**src/rtl/sw_dec_pkg.sv**
```systemverilog
// Shared definitions for the switch-decoder transmit path.
// Contents:
//   OP_ID_W    - width of the operation tag carried with every request
//   tx_state_e - transmit dispatcher states (idle / issue / stall)
package sw_dec_pkg;

  localparam int OP_ID_W = 8;

  typedef enum logic [1:0] {
    TX_IDLE  = 2'd0,
    TX_ISSUE = 2'd1,
    TX_STALL = 2'd2
  } tx_state_e;

endpackage

```
**src/rtl/tx_module_if.sv**
```systemverilog
// Upstream request bus of the transmit dispatcher.
// Signals:
//   req_valid / req_ready        - request handshake (transfer when both high)
//   req_op_id, req_addr, req_wr,
//   req_wdata                    - request payload
//   tx_state                     - dispatcher decision of the previous cycle,
//                                  aligned with the sel_en strobe
// Modports: master (request producer), slave (tx_module).
interface tx_module_if #(
  parameter int A_WIDTH = 8,
  parameter int W_WIDTH = 8
);

  logic                            req_valid;
  logic                            req_ready;
  logic [sw_dec_pkg::OP_ID_W-1:0]  req_op_id;
  logic [A_WIDTH-1:0]              req_addr;
  logic                            req_wr;
  logic [W_WIDTH-1:0]              req_wdata;
  sw_dec_pkg::tx_state_e           tx_state;

  modport master (
    output req_valid, req_op_id, req_addr, req_wr, req_wdata,
    input  req_ready, tx_state
  );

  modport slave (
    input  req_valid, req_op_id, req_addr, req_wr, req_wdata,
    output req_ready, tx_state
  );

endinterface

```
**src/rtl/tx_req_fifo.sv**
```systemverilog
// Synchronous request queue (power-of-two depth, >= 2).
// Ports:
//   clk, rst     - clock, synchronous active-high reset (empties the queue)
//   push, din    - write din at the tail (caller guarantees !full)
//   pop, dout    - dout is the head entry; pop removes it (caller guarantees !empty)
//   full, empty  - occupancy flags derived from the registered count
// Push and pop in the same cycle leave the count unchanged.
module tx_req_fifo #(
  parameter int WIDTH = 8,
  parameter int DEPTH = 4
) (
  input  logic             clk,
  input  logic             rst,
  input  logic             push,
  input  logic [WIDTH-1:0] din,
  input  logic             pop,
  output logic [WIDTH-1:0] dout,
  output logic             full,
  output logic             empty
);

  localparam int PTR_W = $clog2(DEPTH);
  localparam logic [PTR_W:0] FULL_CNT = DEPTH[PTR_W:0];

  logic [WIDTH-1:0] mem_q [DEPTH];
  logic [WIDTH-1:0] mem_d [DEPTH];
  logic [PTR_W-1:0] wr_ptr_q, wr_ptr_d;
  logic [PTR_W-1:0] rd_ptr_q, rd_ptr_d;
  logic [PTR_W:0]   count_q, count_d;

  assign full  = (count_q == FULL_CNT);
  assign empty = (count_q == {(PTR_W+1){1'b0}});
  assign dout  = mem_q[rd_ptr_q];

  // Next-state of storage, pointers (wrap naturally at power-of-two depth) and count.
  always_comb begin
    mem_d    = mem_q;
    wr_ptr_d = wr_ptr_q;
    rd_ptr_d = rd_ptr_q;
    count_d  = count_q;
    if (push) begin
      mem_d[wr_ptr_q] = din;
      wr_ptr_d        = wr_ptr_q + 1'b1;
    end else begin
      wr_ptr_d = wr_ptr_q;
    end
    if (pop) begin
      rd_ptr_d = rd_ptr_q + 1'b1;
    end else begin
      rd_ptr_d = rd_ptr_q;
    end
    if (push && !pop) begin
      count_d = count_q + 1'b1;
    end else if (!push && pop) begin
      count_d = count_q - 1'b1;
    end else begin
      count_d = count_q;
    end
  end

  // Pointer and count registers; reset empties the queue.
  always_ff @(posedge clk) begin
    if (rst) begin
      wr_ptr_q <= '0;
      rd_ptr_q <= '0;
      count_q  <= '0;
    end else begin
      wr_ptr_q <= wr_ptr_d;
      rd_ptr_q <= rd_ptr_d;
      count_q  <= count_d;
    end
  end

  // Storage array; contents are don't-care while the queue is empty, so no reset.
  always_ff @(posedge clk) begin
    mem_q <= mem_d;
  end

endmodule

```
**src/rtl/tx_module.sv**
```systemverilog
// Transmit dispatcher: queues upstream requests and issues each one to a free
// switch instance with a one-hot, single-cycle sel_en strobe plus payload.
// Ports:
//   clk, rst  - clock, synchronous active-high reset
//   req_if    - request bus (slave modport): valid/ready handshake + payload,
//               tx_state reports the decision that produced the current outputs
//   sw_busy   - per-switch busy from the receive side
//   sel_en    - one-hot dispatch strobe (registered)
//   op_id, addr, wr, wdata - dispatched payload, valid while sel_en != 0,
//               holding its last value otherwise
// Configuration macro: TX_RR_ARB_EN - round-robin switch selection starting
// after the last grant; when undefined, the lowest-index free switch wins.
module tx_module
  import sw_dec_pkg::*;
#(
  parameter int NUM_SW_INST = 5,
  parameter int W_WIDTH     = 8,
  parameter int A_WIDTH     = 8,
  parameter int FIFO_DEPTH  = 4
) (
  input  logic                   clk,
  input  logic                   rst,
  tx_module_if.slave             req_if,
  input  logic [NUM_SW_INST-1:0] sw_busy,
  output logic [NUM_SW_INST-1:0] sel_en,
  output logic [OP_ID_W-1:0]     op_id,
  output logic [A_WIDTH-1:0]     addr,
  output logic                   wr,
  output logic [W_WIDTH-1:0]     wdata
);

  localparam int PL_W = OP_ID_W + A_WIDTH + 1 + W_WIDTH;

  logic                   push_s, pop_s, full_s, empty_s;
  logic [PL_W-1:0]        fifo_din_s, fifo_dout_s;
  logic [NUM_SW_INST-1:0] free_s, grant_s;
  logic                   found_s;
  tx_state_e              state_q, state_d;
  logic [NUM_SW_INST-1:0] pending_q, pending_d;
  logic [NUM_SW_INST-1:0] sel_en_q, sel_en_d;
  logic [OP_ID_W-1:0]     op_id_q, op_id_d;
  logic [A_WIDTH-1:0]     addr_q, addr_d;
  logic                   wr_q, wr_d;
  logic [W_WIDTH-1:0]     wdata_q, wdata_d;

  // Ready uses the registered (pre-pop) full flag, so a push never meets a full queue.
  assign req_if.req_ready = ~full_s;
  assign req_if.tx_state  = state_q;
  assign push_s           = req_if.req_valid & ~full_s;
  assign fifo_din_s       = {req_if.req_op_id, req_if.req_addr, req_if.req_wr, req_if.req_wdata};

  tx_req_fifo #(
    .WIDTH (PL_W),
    .DEPTH (FIFO_DEPTH)
  ) u_req_fifo (
    .clk   (clk),
    .rst   (rst),
    .push  (push_s),
    .din   (fifo_din_s),
    .pop   (pop_s),
    .dout  (fifo_dout_s),
    .full  (full_s),
    .empty (empty_s)
  );

  // A switch just granted stays unavailable until its busy flag is seen, which
  // bridges the receive side's one-cycle busy latency.
  assign free_s = ~sw_busy & ~pending_q;

`ifdef TX_RR_ARB_EN
  localparam int LG_W = (NUM_SW_INST > 1) ? $clog2(NUM_SW_INST) : 1;

  logic [LG_W-1:0] last_grant_q, last_grant_d;
  logic [LG_W-1:0] grant_idx_s;

  // Round-robin search starting one past the previous grant.
  always_comb begin
    int idx_v;
    idx_v       = 0;
    grant_s     = '0;
    found_s     = 1'b0;
    grant_idx_s = last_grant_q;
    for (int k = 1; k <= NUM_SW_INST; k++) begin
      idx_v = (int'(last_grant_q) + k) % NUM_SW_INST;
      if (!found_s && free_s[idx_v]) begin
        found_s        = 1'b1;
        grant_s[idx_v] = 1'b1;
        grant_idx_s    = LG_W'(idx_v);
      end else begin
        found_s = found_s;
      end
    end
  end

  // Remember the switch served by the issue decision.
  always_comb begin
    if (pop_s) begin
      last_grant_d = grant_idx_s;
    end else begin
      last_grant_d = last_grant_q;
    end
  end

  // Last-grant register; reset value makes switch 0 the first candidate.
  always_ff @(posedge clk) begin
    if (rst) begin
      last_grant_q <= LG_W'(NUM_SW_INST - 1);
    end else begin
      last_grant_q <= last_grant_d;
    end
  end
`else
  // Fixed priority: lowest-index free switch.
  always_comb begin
    grant_s = '0;
    found_s = 1'b0;
    for (int i = 0; i < NUM_SW_INST; i++) begin
      if (!found_s && free_s[i]) begin
        found_s    = 1'b1;
        grant_s[i] = 1'b1;
      end else begin
        found_s = found_s;
      end
    end
  end
`endif

  // Issue decision for the current cycle; ISSUE pops the head into the output registers.
  always_comb begin
    state_d = TX_IDLE;
    pop_s   = 1'b0;
    if (empty_s) begin
      state_d = TX_IDLE;
    end else if (found_s) begin
      state_d = TX_ISSUE;
      pop_s   = 1'b1;
    end else begin
      state_d = TX_STALL;
    end
  end

  // Pending bookkeeping and the registered dispatch outputs.
  always_comb begin
    pending_d = pending_q & ~sw_busy;
    sel_en_d  = '0;
    {op_id_d, addr_d, wr_d, wdata_d} = {op_id_q, addr_q, wr_q, wdata_q};
    if (pop_s) begin
      pending_d = (pending_q & ~sw_busy) | grant_s;
      sel_en_d  = grant_s;
      {op_id_d, addr_d, wr_d, wdata_d} = fifo_dout_s;
    end else begin
      sel_en_d = '0;
    end
  end

  // State, pending and output registers; reset discards in-flight dispatches.
  always_ff @(posedge clk) begin
    if (rst) begin
      state_q   <= TX_IDLE;
      pending_q <= '0;
      sel_en_q  <= '0;
      op_id_q   <= '0;
      addr_q    <= '0;
      wr_q      <= 1'b0;
      wdata_q   <= '0;
    end else begin
      state_q   <= state_d;
      pending_q <= pending_d;
      sel_en_q  <= sel_en_d;
      op_id_q   <= op_id_d;
      addr_q    <= addr_d;
      wr_q      <= wr_d;
      wdata_q   <= wdata_d;
    end
  end

  assign sel_en = sel_en_q;
  assign op_id  = op_id_q;
  assign addr   = addr_q;
  assign wr     = wr_q;
  assign wdata  = wdata_q;

endmodule

```
**src/flat_wrapper.sv**
```systemverilog
// flat-port wrapper written by rule: the top's interface ports become plain ports
module tx_module_flat import sw_dec_pkg::*;
#(
  parameter int NUM_SW_INST = 5,
  parameter int W_WIDTH     = 8,
  parameter int A_WIDTH     = 8,
  parameter int FIFO_DEPTH  = 4
)
  (clk, rst, sw_busy, sel_en, op_id, addr, wr, wdata, req_if_req_valid, req_if_req_op_id, req_if_req_addr, req_if_req_wr, req_if_req_wdata, req_if_req_ready, req_if_tx_state);
  tx_module_if #(.A_WIDTH(A_WIDTH), .W_WIDTH(W_WIDTH)) req_if_i ();
  input  logic clk;
  input  logic rst;
  input  logic [NUM_SW_INST-1:0] sw_busy;
  output logic [NUM_SW_INST-1:0] sel_en;
  output logic [OP_ID_W-1:0] op_id;
  output logic [A_WIDTH-1:0] addr;
  output logic wr;
  output logic [W_WIDTH-1:0] wdata;
  input wire logic [$bits(req_if_i.req_valid)-1:0] req_if_req_valid;
  input wire logic [$bits(req_if_i.req_op_id)-1:0] req_if_req_op_id;
  input wire logic [$bits(req_if_i.req_addr)-1:0] req_if_req_addr;
  input wire logic [$bits(req_if_i.req_wr)-1:0] req_if_req_wr;
  input wire logic [$bits(req_if_i.req_wdata)-1:0] req_if_req_wdata;
  output wire logic [$bits(req_if_i.req_ready)-1:0] req_if_req_ready;
  output wire logic [$bits(req_if_i.tx_state)-1:0] req_if_tx_state;
  assign req_if_i.req_valid = req_if_req_valid;
  assign req_if_i.req_op_id = req_if_req_op_id;
  assign req_if_i.req_addr = req_if_req_addr;
  assign req_if_i.req_wr = req_if_req_wr;
  assign req_if_i.req_wdata = req_if_req_wdata;
  assign req_if_req_ready = req_if_i.req_ready;
  assign req_if_tx_state = req_if_i.tx_state;
  tx_module #(.NUM_SW_INST(NUM_SW_INST), .W_WIDTH(W_WIDTH), .A_WIDTH(A_WIDTH), .FIFO_DEPTH(FIFO_DEPTH)) u_core (.clk(clk), .rst(rst), .req_if(req_if_i), .sw_busy(sw_busy), .sel_en(sel_en), .op_id(op_id), .addr(addr), .wr(wr), .wdata(wdata));
endmodule
```
**config.mk**
```make
export PLATFORM = asap7
export DESIGN_NAME = tx_module_flat
export DESIGN_NICKNAME = d
export VERILOG_FILES = /design/src/rtl/sw_dec_pkg.sv /design/src/rtl/tx_module_if.sv /design/src/rtl/tx_req_fifo.sv /design/src/rtl/tx_module.sv /design/src/flat_wrapper.sv
export SDC_FILE = /design/constraint.sdc
export NUM_CORES = 1
export LEC_CHECK = 0
export BUFFER_PORTS_ARGS = -buffer_cell BUFx3_ASAP7_75t_R
export CAP_MARGIN = 0
export CORE_ASPECT_RATIO = 1.25
export CORE_UTILIZATION = 54
export CORNER = BC
export CTS_CLUSTER_DIAMETER = 50
export CTS_CLUSTER_SIZE = 10
export DETAILED_ROUTE_END_ITERATION = 10
export GPL_TIMING_DRIVEN = 0
export PLACE_DENSITY = 0.78
export RECOVER_POWER = 50
export SKIP_LAST_GASP = 1
export SYNTH_ARGS = -nofsm -noshare
export SYNTH_HDL_FRONTEND = slang
export SYNTH_SLANG_ARGS = --single-unit
```
**constraint.sdc**
```tcl
# times in ps, capacitances in fF
create_clock -name clk -period 174 [get_ports clk]
set_clock_uncertainty 15 [all_clocks]
set_input_delay 17.4 -clock clk [delete_from_list [all_inputs] [get_ports clk]]
set_output_delay 17.4 -clock clk [all_outputs]
set_load 1 [all_outputs]
```
==> results of run 1 <==
[through the flow]
step	power, mW	TNS, ps	instance area, um2
4_1_cts	6.33	-2637	127
3_5_place_dp	4.78	-3243	107
6_report	6.46	-2469	130
3_3_place_gp	4.74	-3044	107
5_1_grt	6.62	-2853	130
2_1_floorplan	4.35	-1866	98.2
[repair_timing]
item | in CTS | in global routing
setup buffers | 11 | 10
pin swaps | 4 | 11
hold endpoints to repair | 115 | 0
resized for setup | 54 | 47
gates cloned | 11 | 3
hold buffers | 129 | 0
setup endpoints to repair | 140 | 140
[power by group]
group          switching, mW  internal [mW]  total [mW]
Combinational           1.06           1.47        2.52
Clock                  0.508          0.879        1.39
Sequential             0.480           2.06        2.55
[placed cells by master, fill, tap and decap left out, drive strengths merged]
| master | count |
|---|---|
| OR2 | 26 |
| NAND2 | 53 |
| OA211 | 53 |
| OR5 | 1 |
| AND3 | 13 |
| OA21 | 3 |
| AOI21 | 2 |
| AOI211 | 3 |
| DFFHQN | 144 |
| OR3 | 5 |
| AOI22 | 2 |
| AO21 | 126 |
| NOR2 | 103 |
| AO22 | 2 |
| AND4 | 2 |
| OAI21 | 29 |
| AND2 | 7 |
| XNOR2 | 4 |
| INV | 76 |
| BUF | 303 |
| AO33 | 1 |
[tightest hold or removal path, stage by stage]
cell and delay (ps):
BUFx2 10, BUFx2 12, BUFx2 12, BUFx3 11, BUFx2 14, AO21x1 14
[final timing paths]
kind	startpoint	to	cells past startpoint
setup / recovery	u_core.u_req_fifo.count_q[0]$_SDFFE_PP0P_	u_core.u_req_fifo.mem_q[43]$_DFFE_PP_	7
hold / removal	req_if_req_addr[7]	u_core.u_req_fifo.mem_q[41]$_DFFE_PP_	6
hold reg to reg	u_core.pending_q[4]$_SDFF_PP0_	u_core.pending_q[4]$_SDFF_PP0_	1
setup reg to reg	u_core.u_req_fifo.count_q[0]$_SDFFE_PP0P_	u_core.u_req_fifo.mem_q[43]$_DFFE_PP_	7
[state kept, by name (all words and copies together) (netlist names)]
register,flops
u_core.u_req_fifo.mem_q,100
u_core.addr,8
u_core.op_id,8
u_core.wdata,8
u_core.pending_q,5
u_core.sel_en,5
u_core.u_req_fifo.count_q,3
u_core.req_if.tx_state,2
u_core.u_req_fifo.rd_ptr_q,2
u_core.u_req_fifo.wr_ptr_q,2
u_core.wr,1
[final cells by class]
cell class | count | area (um2)
tap | 106 | 3.09
sequential | 144 | 42.0
clock inverter | 5 | 0.365
inverter | 71 | 3.15
buffer | 48 | 8.05
clock buffer | 27 | 5.44
fill | 683 | 36.6
multi-input combinational | 435 | 48.4
timing repair buffer | 228 | 19.9
[logic make-up after synthesis]
family | synth area share, %
simple gates | 20.5
buf+inv | 8.73
xor+xnor | 0.695
compound gates | 24.6
flops | 45.5
[routing by layer]
layer  up-vias  track usage [%]  share of wire [%]
M7           -                0               0.27
M6           2                0                  0
M5           2             2.78                2.1
M4          58             2.48                8.0
M3         414             27.5                 55
M2        3875             24.5                 34
M1        2789                -                  -
==> results_dict.tcl, run 1 <==
set metrics [dict create \
    crit_chain "NAND2x2 > OA21x2 > AND3x4 > BUFx12f > BUFx12f > NOR2x2 > AO21x1" \
    die_h_um 16.6 \
    finalHoldViolCount 0 \
    routed_wl_um 2240 \
    critPathMaxStageDelay_ps 46 \
    synth_commonest_cells "144 x DFFHQNx1, 102 x AO21x1, 102 x NOR2x1" \
    place_ws_ps -30.3 \
    via_per_inst 6.71 \
    post_synth_inst_count 700 \
    rsz0062_at_grt "true" \
    die_w_um 13.7 \
    clkTransAtPathRegs_ps 11 \
    cts-root-buf "BUFx4" \
    drt_iter0_drc 123 \
    grt_pass1_wl_um 3430 \
    failed_checks "negative setup slack" \
    layout_setup_ws_ps -23.2 \
    ios 66 \
    wl_m4_um 178 \
    worstMarginPinSlew_ps 51.6 \
    worst_setup_path_end_kind "register" \
    grt_use_total_pct 11.9 \
    syn_nets 733 \
    core_area_um2 167 \
    grt_max_degree 17 \
    nNetsFinal 978 \
    hp-class "in2reg" \
    synth_warnings 1 \
    finalMaxSlewViolations 0 \
    cp_slowest_cell "DFFHQNx2" \
    crit_top_cell "BUFx12f" \
    cp_max_fo 8 \
    diodes 0 \
    route.m3.wl_um 1240 \
    final_cells 1064 \
    cp.arrival_ps 239 \
    grt-ovfl-total 0 \
    cts_sinks 144 \
    post-route-min-period_ps 197 \
    final_util_pct 78.1 \
    clkLatencyLatePin_ps 62 \
    worstSetupPathType "reg2reg" \
    vdd_drop_max_mv 13.9 \
    worst_path_dominant_cell_family "simple AND/OR/NAND/NOR gates" \
    synth_seq_cells 144 \
    gp_congestion 0.550 \
    dp.cells 870 \
    p_per_area_nw_per_um2 49500 \
    dpl.hpwl_um 1420 \
    cts_max_level 4 \
    finalHoldWorstSlack_ps 2.72 \
    finalSetupViolCount 140 \
    cp.required_ps 216 \
    clk_path_buf_depth 2 \
    wl_m2_um 764 \
    drive_above_1_share_pct 56.5 \
    yosysTopAreaCellShare_pct 45.5 \
    numPortBuffers 64 \
    slew_headroom_pct 83.9 \
    initial_core_util_pct 55.3 \
    rows 53 \
    synth-async-reset-ratio_pct 0 \
    wl_per_cell_um 2.10 \
    reg2reg_slack_ps -23 \
    area_growth_pct 41.2 \
    synth_area_leaders "DFFHQNx1 45%, AO21x1 9.7%, NOR2x1 9.7%" \
    dr.pass1.iters 4 \
    critPathLaunchType "register" \
    cts_buffers 17 \
    synth-seq-area-share_pct 45.5 \
    netlist_area_um2 92.3 \
    status "finished, violations left" \
    period_share_pct 113 \
    yosysMostFrequentCell "DFFHQNx1" \
    fmax_mhz 5070 \
    synth_area_per_cell_um2 0.132 \
    cts_tree "built" \
    synthDistinctLibCells 30 \
    drc 0 \
    die_area_um2 228 \
    cap_violations 0 \
    synthFlopType "DFFHQNx1" \
    netlist.top_cell.by_area "DFFHQNx1" \
    vias 7140 \
    path_buf_inv 2 \
    leakage_nw 90.1 \
    grt_pass1_vias 6917 \
    antenna_left 0 \
]
No activity file was read; power rests on OpenSTA's default activity.
==> run 2, diff against run 1 <==
--- a/config.mk
+++ b/config.mk
@@ -5,6 +5,7 @@
 export SDC_FILE = /design/constraint.sdc
 export NUM_CORES = 1
 export LEC_CHECK = 0
+export ABC_AREA = 1
 export BUFFER_PORTS_ARGS = -buffer_cell BUFx3_ASAP7_75t_R
 export CAP_MARGIN = 0
 export CORE_ASPECT_RATIO = 1.25
==> run 2 against run 1 <==
  * The flow still finishes with violations (negative setup slack)
  * Sequential cell count unchanged
  * Sequential power increased by 11%
  * Synthesized cell count decreased by 0.86%
  * First-iteration DRC count decreased by 15%
  * Sequential share of layout area increased by 1.4 points
  * Cell area decreased by 4.3%
  * Global-route usage decreased by 0.27 points
  * Non-clock buffer count decreased by 4
  * Utilization decreased by 3.0 points
  * Total power increased by 16%
  * Register-to-register slack got worse by 17 ps
  * Largest power group is now combinational cells
==> results_dict.tcl, run 2 <==
set metrics [dict create \
    status "finished, violations left" \
    failed_checks "negative setup slack" \
    mostFrequentLayoutCell "BUFx2" \
    grt_use_total_pct 11.6 \
    synth-seq-area-share_pct 45.7 \
    grt_pass1_vias 6847 \
    nNetsFinal 973 \
    drc 0 \
    worst_setup_path_end_kind "register" \
    dr.pass1.iters 4 \
    layout_common_cells "146 x BUFx2, 143 x DFFHQNx1, 93 x BUFx3" \
    die_area_um2 226 \
    syn_nets 727 \
    routed_wl_um 2100 \
    finalSetupViolCount 143 \
    synth_commonest_cells "144 x DFFHQNx1, 101 x NAND2x1, 92 x OA21x2" \
    core_area_um2 166 \
    initial_core_util_pct 55.3 \
    finalHoldWorstSlack_ps 2.56 \
    fin_setup_tns_ps -4715 \
    dpl.hpwl_um 1370 \
    cp.arrival_ps 256 \
    netlist.top_cell.by_area "DFFHQNx1" \
    ios 66 \
    leakage_nw 83.3 \
    vdd_drop_max_mv 16.9 \
    regMostFlops "u_core.u_req_fifo.mem_q" \
    synth-async-reset-ratio_pct 0 \
    gp_congestion 0.551 \
    synthFlopType "DFFHQNx1" \
    post-route-min-period_ps 214 \
    p_per_area_nw_per_um2 60100 \
    rsz0062_at_grt "true" \
    slew_headroom_pct 83.6 \
    period_share_pct 123 \
    worstSetupPathType "reg2reg" \
    drt_iter0_drc 105 \
    clk_path_buf_depth 2 \
    grt_max_degree 17 \
    die_w_um 13.7 \
    synth_area_per_cell_um2 0.132 \
    synth_warnings 1 \
    synth_seq_cells 144 \
    reg2reg_slack_ps -40 \
    post_synth_inst_count 694 \
    critPathLaunchType "register" \
    yosysMostFrequentCell "DFFHQNx1" \
    cap_violations 0 \
    vias 6982 \
    via_per_inst 6.59 \
    place_ws_ps -50.4 \
    numPortBuffers 65 \
    antenna_left 0 \
    cp_max_fo 5 \
    grt_pass1_wl_um 3320 \
    netlist_area_um2 91.8 \
    finalHoldViolCount 0 \
    cts_tree "built" \
    synth_area_leaders "DFFHQNx1 46%, OA21x2 10%, NAND2x1 9.6%" \
    clkTransAtPathRegs_ps 13 \
    fmax_mhz 4660 \
    wl_per_cell_um 1.98 \
    cts_max_level 4 \
    diodes 0 \
    hp-class "in2reg" \
    cp.required_ps 215 \
    finalMaxSlewViolations 0 \
    rows 53 \
    largest_register_ffs 100 \
    area_growth_pct 35.9 \
    cts_buffers 17 \
    yosysTopAreaCellShare_pct 45.7 \
    cts-root-buf "BUFx4" \
    worstMarginPinSlew_ps 52.5 \
    clkLatencyLatePin_ps 63 \
    die_h_um 16.6 \
    cts_sinks 144 \
    drive_above_1_share_pct 52.4 \
    grt-ovfl-total 0 \
    synthDistinctLibCells 26 \
    layout_setup_ws_ps -40.5 \
]
run 2: cell type report:
class / instances / area (um2)
Clock inverter: 7 / 0.510
Clock buffer: 25 / 4.96
Multi-Input combinational cell: 448 / 46.5
Sequential cell: 144 / 42.0
Inverter: 57 / 2.60
Fill cell: 764 / 41.4
Tap cell: 106 / 3.09
Timing Repair Buffer: 226 / 18.9
Buffer: 46 / 6.17
run 2: path summary, 6_finish.rpt:
check	start	end	depth (start not counted)
setup / recovery	u_core.u_req_fifo.count_q[0]$_SDFFE_PP0P_	u_core.u_req_fifo.mem_q[14]$_DFFE_PP_	10
hold / removal	req_if_req_wdata[5]	u_core.u_req_fifo.mem_q[55]$_DFFE_PP_	6
setup reg to reg	u_core.u_req_fifo.count_q[0]$_SDFFE_PP0P_	u_core.u_req_fifo.mem_q[14]$_DFFE_PP_	10
hold reg to reg	u_core.u_req_fifo.mem_q[90]$_DFFE_PP_	u_core.u_req_fifo.mem_q[90]$_DFFE_PP_	2
run 2: worst max-delay path, stage by stage (launching register included):
cell and delay [ps]:
DFFHQNx2 50, NAND2x2 15, INVx3 8, NAND2x2 11, AND2x4 16, INVx4 6, NOR2x2 11, AND2x6 25
BUFx12f 17, NOR2x2 7, AO21x2 18
run 2: kinds of logic after synthesis:
kind of cell	synth area share, %
AOI/OAI and AO/OA	25.6
DFF	45.7
buffers and inverters	7.86
and+or+nand+nor	20.8
run 2: routing by layer:
metal / global-route usage, % / routed length [um] / up-vias
M4: 3.00 / 185 / 57
M1: - / - / 2773
M5: 2.84 / 59 / 0
M2: 23.7 / 707 / 3757
M3: 26.4 / 1140 / 395
M6: 0 / 0 / 0
M7: 0 / 0 / -
run 2: timing repair:
action | 4_1_cts | 5_1_grt
endpoints found under the setup margin | 142 | 143
resized for setup | 44 | 22
pin swaps | 7 | 4
hold endpoints to repair | 131 | 0
cloned | 8 | 1
hold buffers | 129 | 0
setup buffers | 18 | 6
run 2: stage by stage:
stage	util (%)	instance area (um2)	std cells	power, mW
CTS	73.8	123	1052	7.38
floorplan	-	94.7	694	5.33
global placement	62.3	104	865	5.76
finish	75.1	125	1059	7.50
global route	75.1	125	1059	7.69
detailed placement	62.3	104	865	5.81
run 2: report_power, final:
part	total [mW]	internal [mW]	leakage [nW]	switching, mW
Sequential	2.82	2.31	21.8	0.505
Clock	1.31	0.813	5.05	0.498
Combinational	3.37	1.90	56.4	1.47
==> run 3, diff against run 2 <==
--- a/config.mk
+++ b/config.mk
@@ -9,14 +9,16 @@
 export BUFFER_PORTS_ARGS = -buffer_cell BUFx3_ASAP7_75t_R
 export CAP_MARGIN = 0
 export CORE_ASPECT_RATIO = 1.25
-export CORE_UTILIZATION = 54
+export CORE_UTILIZATION = 55
 export CORNER = BC
+export CTS_BUF_LIST = BUFx8_ASAP7_75t_R
 export CTS_CLUSTER_DIAMETER = 50
 export CTS_CLUSTER_SIZE = 10
 export DETAILED_ROUTE_END_ITERATION = 10
 export GPL_TIMING_DRIVEN = 0
-export PLACE_DENSITY = 0.78
+export PLACE_DENSITY = 0.79
 export RECOVER_POWER = 50
+export SETUP_SLACK_MARGIN = 2.0
 export SKIP_LAST_GASP = 1
 export SYNTH_ARGS = -nofsm -noshare
 export SYNTH_HDL_FRONTEND = slang
==> run 3 against run 2 <==
  * The flow still finishes with violations (negative setup slack)
  * Sequential cell count is the same
  * Sequential power hardly changed
  * Cell count down 2.1%
  * Non-clock buffer count fell by 22
  * Combinational power is 6% higher
  * Register-to-register slack improved by 2 ps
  * Critical path type unchanged
  * Critical endpoint is now u_core.u_req_fifo.mem_q[16]$_DFFE_PP_
  * Largest cell class unchanged
==> results_dict.tcl, run 3 (same netlist as run 2, synthesis figures left out) <==
set metrics [dict create \
    cp.arrival_ps 241 \
    die_w_um 13.6 \
    diodes 0 \
    finalSetupViolCount 142 \
    worst_setup_path_end_kind "register" \
    period_share_pct 122 \
    hp-class "in2reg" \
    post-route-min-period_ps 213 \
    layout_common_cells "143 x DFFHQNx1, 125 x BUFx2, 92 x OA21x2" \
    route.m3.wl_um 1180 \
    finalHoldWorstSlack_ps 5.79 \
    dp.cells 865 \
    cp_slowest_cell "DFFHQNx2" \
    mostFrequentLayoutCell "DFFHQNx1" \
    grt_max_degree 17 \
    worstMarginPinSlew_ps 52.7 \
    regArea_um2 42.0 \
    core_area_um2 165 \
    fillers 738 \
    cp.required_ps 202 \
    clk_path_buf_depth 2 \
    p_sw_share_pct 34.2 \
    place_area_um2 104 \
    regMostFlops "u_core.u_req_fifo.mem_q" \
    cts-root-buf "BUFx8" \
    ios 66 \
    grt_pass1_vias 6722 \
    worstSetupPathType "reg2reg" \
    fin_area_um2 123 \
    drc 0 \
    cap_violations 0 \
    grt_pass1_wl_um 3330 \
    vdd_drop_max_mv 15.1 \
    internal-power_mw 4.88 \
    failed_checks "negative setup slack" \
    cts_sinks 144 \
    critPathLaunchType "register" \
    p_per_area_nw_per_um2 60400 \
    dr.pass1.iters 3 \
    layout_setup_ws_ps -38.7 \
    rsz0062_at_grt "true" \
    cts_buffers 17 \
    grt-ovfl-total 0 \
    pwr-share-seq_pct 38.1 \
    power.share.clock_pct 13.8 \
    fmax_mhz 4700 \
    die_area_um2 223 \
    finalMaxSlewViolations 0 \
    clkLatencyLatePin_ps 48 \
    status "finished, violations left" \
    nNetsFinal 951 \
    vias 6883 \
    grt_use_total_pct 12.2 \
    cts_max_level 4 \
    finalHoldViolCount 0 \
    clkTransAtPathRegs_ps 12 \
    critPathMaxStageDelay_ps 47 \
    comb_power_share_pct 48.1 \
    p_sw_mw 2.54 \
    leakage_nw 82.0 \
    antenna_left 0 \
    die_h_um 16.4 \
    crit_chain "NAND2x2 > INVx3 > NAND2x2 > AND2x4 > INVx4 > NOR2x2 > AND2x6 > BUFx12f > NOR2x2 > AO21x2" \
    gp_congestion 0.547 \
    initial_core_util_pct 55.8 \
    wl_per_cell_um 2.07 \
    drt_iter0_drc 136 \
    wl_m4_um 180 \
    via_per_inst 6.64 \
    wl_m2_um 721 \
    reg2reg_slack_ps -39 \
    cp_max_fo 9 \
    drive_above_1_share_pct 52.5 \
    cts_tree "built" \
    dpl.hpwl_um 1360 \
    numPortBuffers 65 \
    final_cells 1037 \
    largest_register_ffs 100 \
    area_growth_pct 33.9 \
    rows 53 \
    slew_headroom_pct 83.5 \
    multi_input_area_um2 47.2 \
    routed_wl_um 2140 \
]
## run 3: changes by cell type in the layout (fill, tap and decap cells not counted), sizes merged
cell,before,now
AND2,17,16
BUF,297,270
INV,64,69
NAND2,105,106
## run 3: metal layers
layer | vias to the layer above | GRT usage (%) | share of wire [%]
M1 | 2729 | - | -
M2 | 3735 | 24.1 | 34
M3 | 361 | 28.0 | 55
M4 | 58 | 2.63 | 8.4
M5 | 0 | 3.90 | 2.9
M6 | 0 | 0 | 0
M7 | - | 0 | 0
## run 3: stage by stage
stage | setup TNS [ps] | total power, mW | setup WS [ps] | utilization [%]
2_1_floorplan | -3840 | 5.33 | -37.8 | -
3_3_place_gp | -5511 | 5.76 | -51.8 | 62.9
3_5_place_dp | -5719 | 5.81 | -52.8 | 62.9
4_1_cts | -3628 | 7.16 | -32.0 | 73.1
5_1_grt | -4537 | 7.61 | -41.5 | 74.7
6_report | -3989 | 7.42 | -38.7 | 74.7
## run 3: path summary, 6_finish.rpt
path | startpoint | to | cells past startpoint
worst max-delay path | u_core.u_req_fifo.count_q[0]$_SDFFE_PP0P_ | u_core.u_req_fifo.mem_q[16]$_DFFE_PP_ | 10
worst max register to register | u_core.u_req_fifo.count_q[0]$_SDFFE_PP0P_ | u_core.u_req_fifo.mem_q[16]$_DFFE_PP_ | 10
worst min-delay path | req_if_req_addr[0] | u_core.u_req_fifo.mem_q[59]$_DFFE_PP_ | 5
worst min register to register | u_core.u_req_fifo.mem_q[32]$_DFFE_PP_ | u_core.u_req_fifo.mem_q[32]$_DFFE_PP_ | 2
## run 3: power by group through the flow
stage                     sequential (mW)  clock [mW]  combinational (mW)
final                                2.83        1.02                3.57
after global routing                 2.86        1.06                3.70
after CTS                            2.80        1.03                3.34
after detailed placement             2.82           0                2.98
after global placement               2.81           0                2.95
after floorplan                      2.78           0                2.55
## run 3: timing repair
item / 4_1_cts / 5_1_grt
endpoints found under the hold margin: 117 / 0
gates resized for setup: 62 / 42
cloned: 16 / 1
pin swaps: 7 / 39
setup endpoints to repair: 142 / 143
setup buffers: 19 / 11
hold buffers: 96 / 0
## run 3: area by class of cell
class,instances,share of cell area [%]
Buffer,45,5.01
Tap cell,106,2.52
Sequential cell,144,34.2
Timing Repair Buffer,205,14.2
Multi-Input combinational cell,448,38.4
Inverter,57,2.12
Clock inverter,12,0.653
Clock buffer,20,2.85
## run 3: critical path, delay by kind of cell, from the launching register on
kind                   cells  cell delay (ps)
AOI/OAI and AO/OA          1               18
buffers and inverters      3               33
DFF                        1               47
and+or+nand+nor            6               85
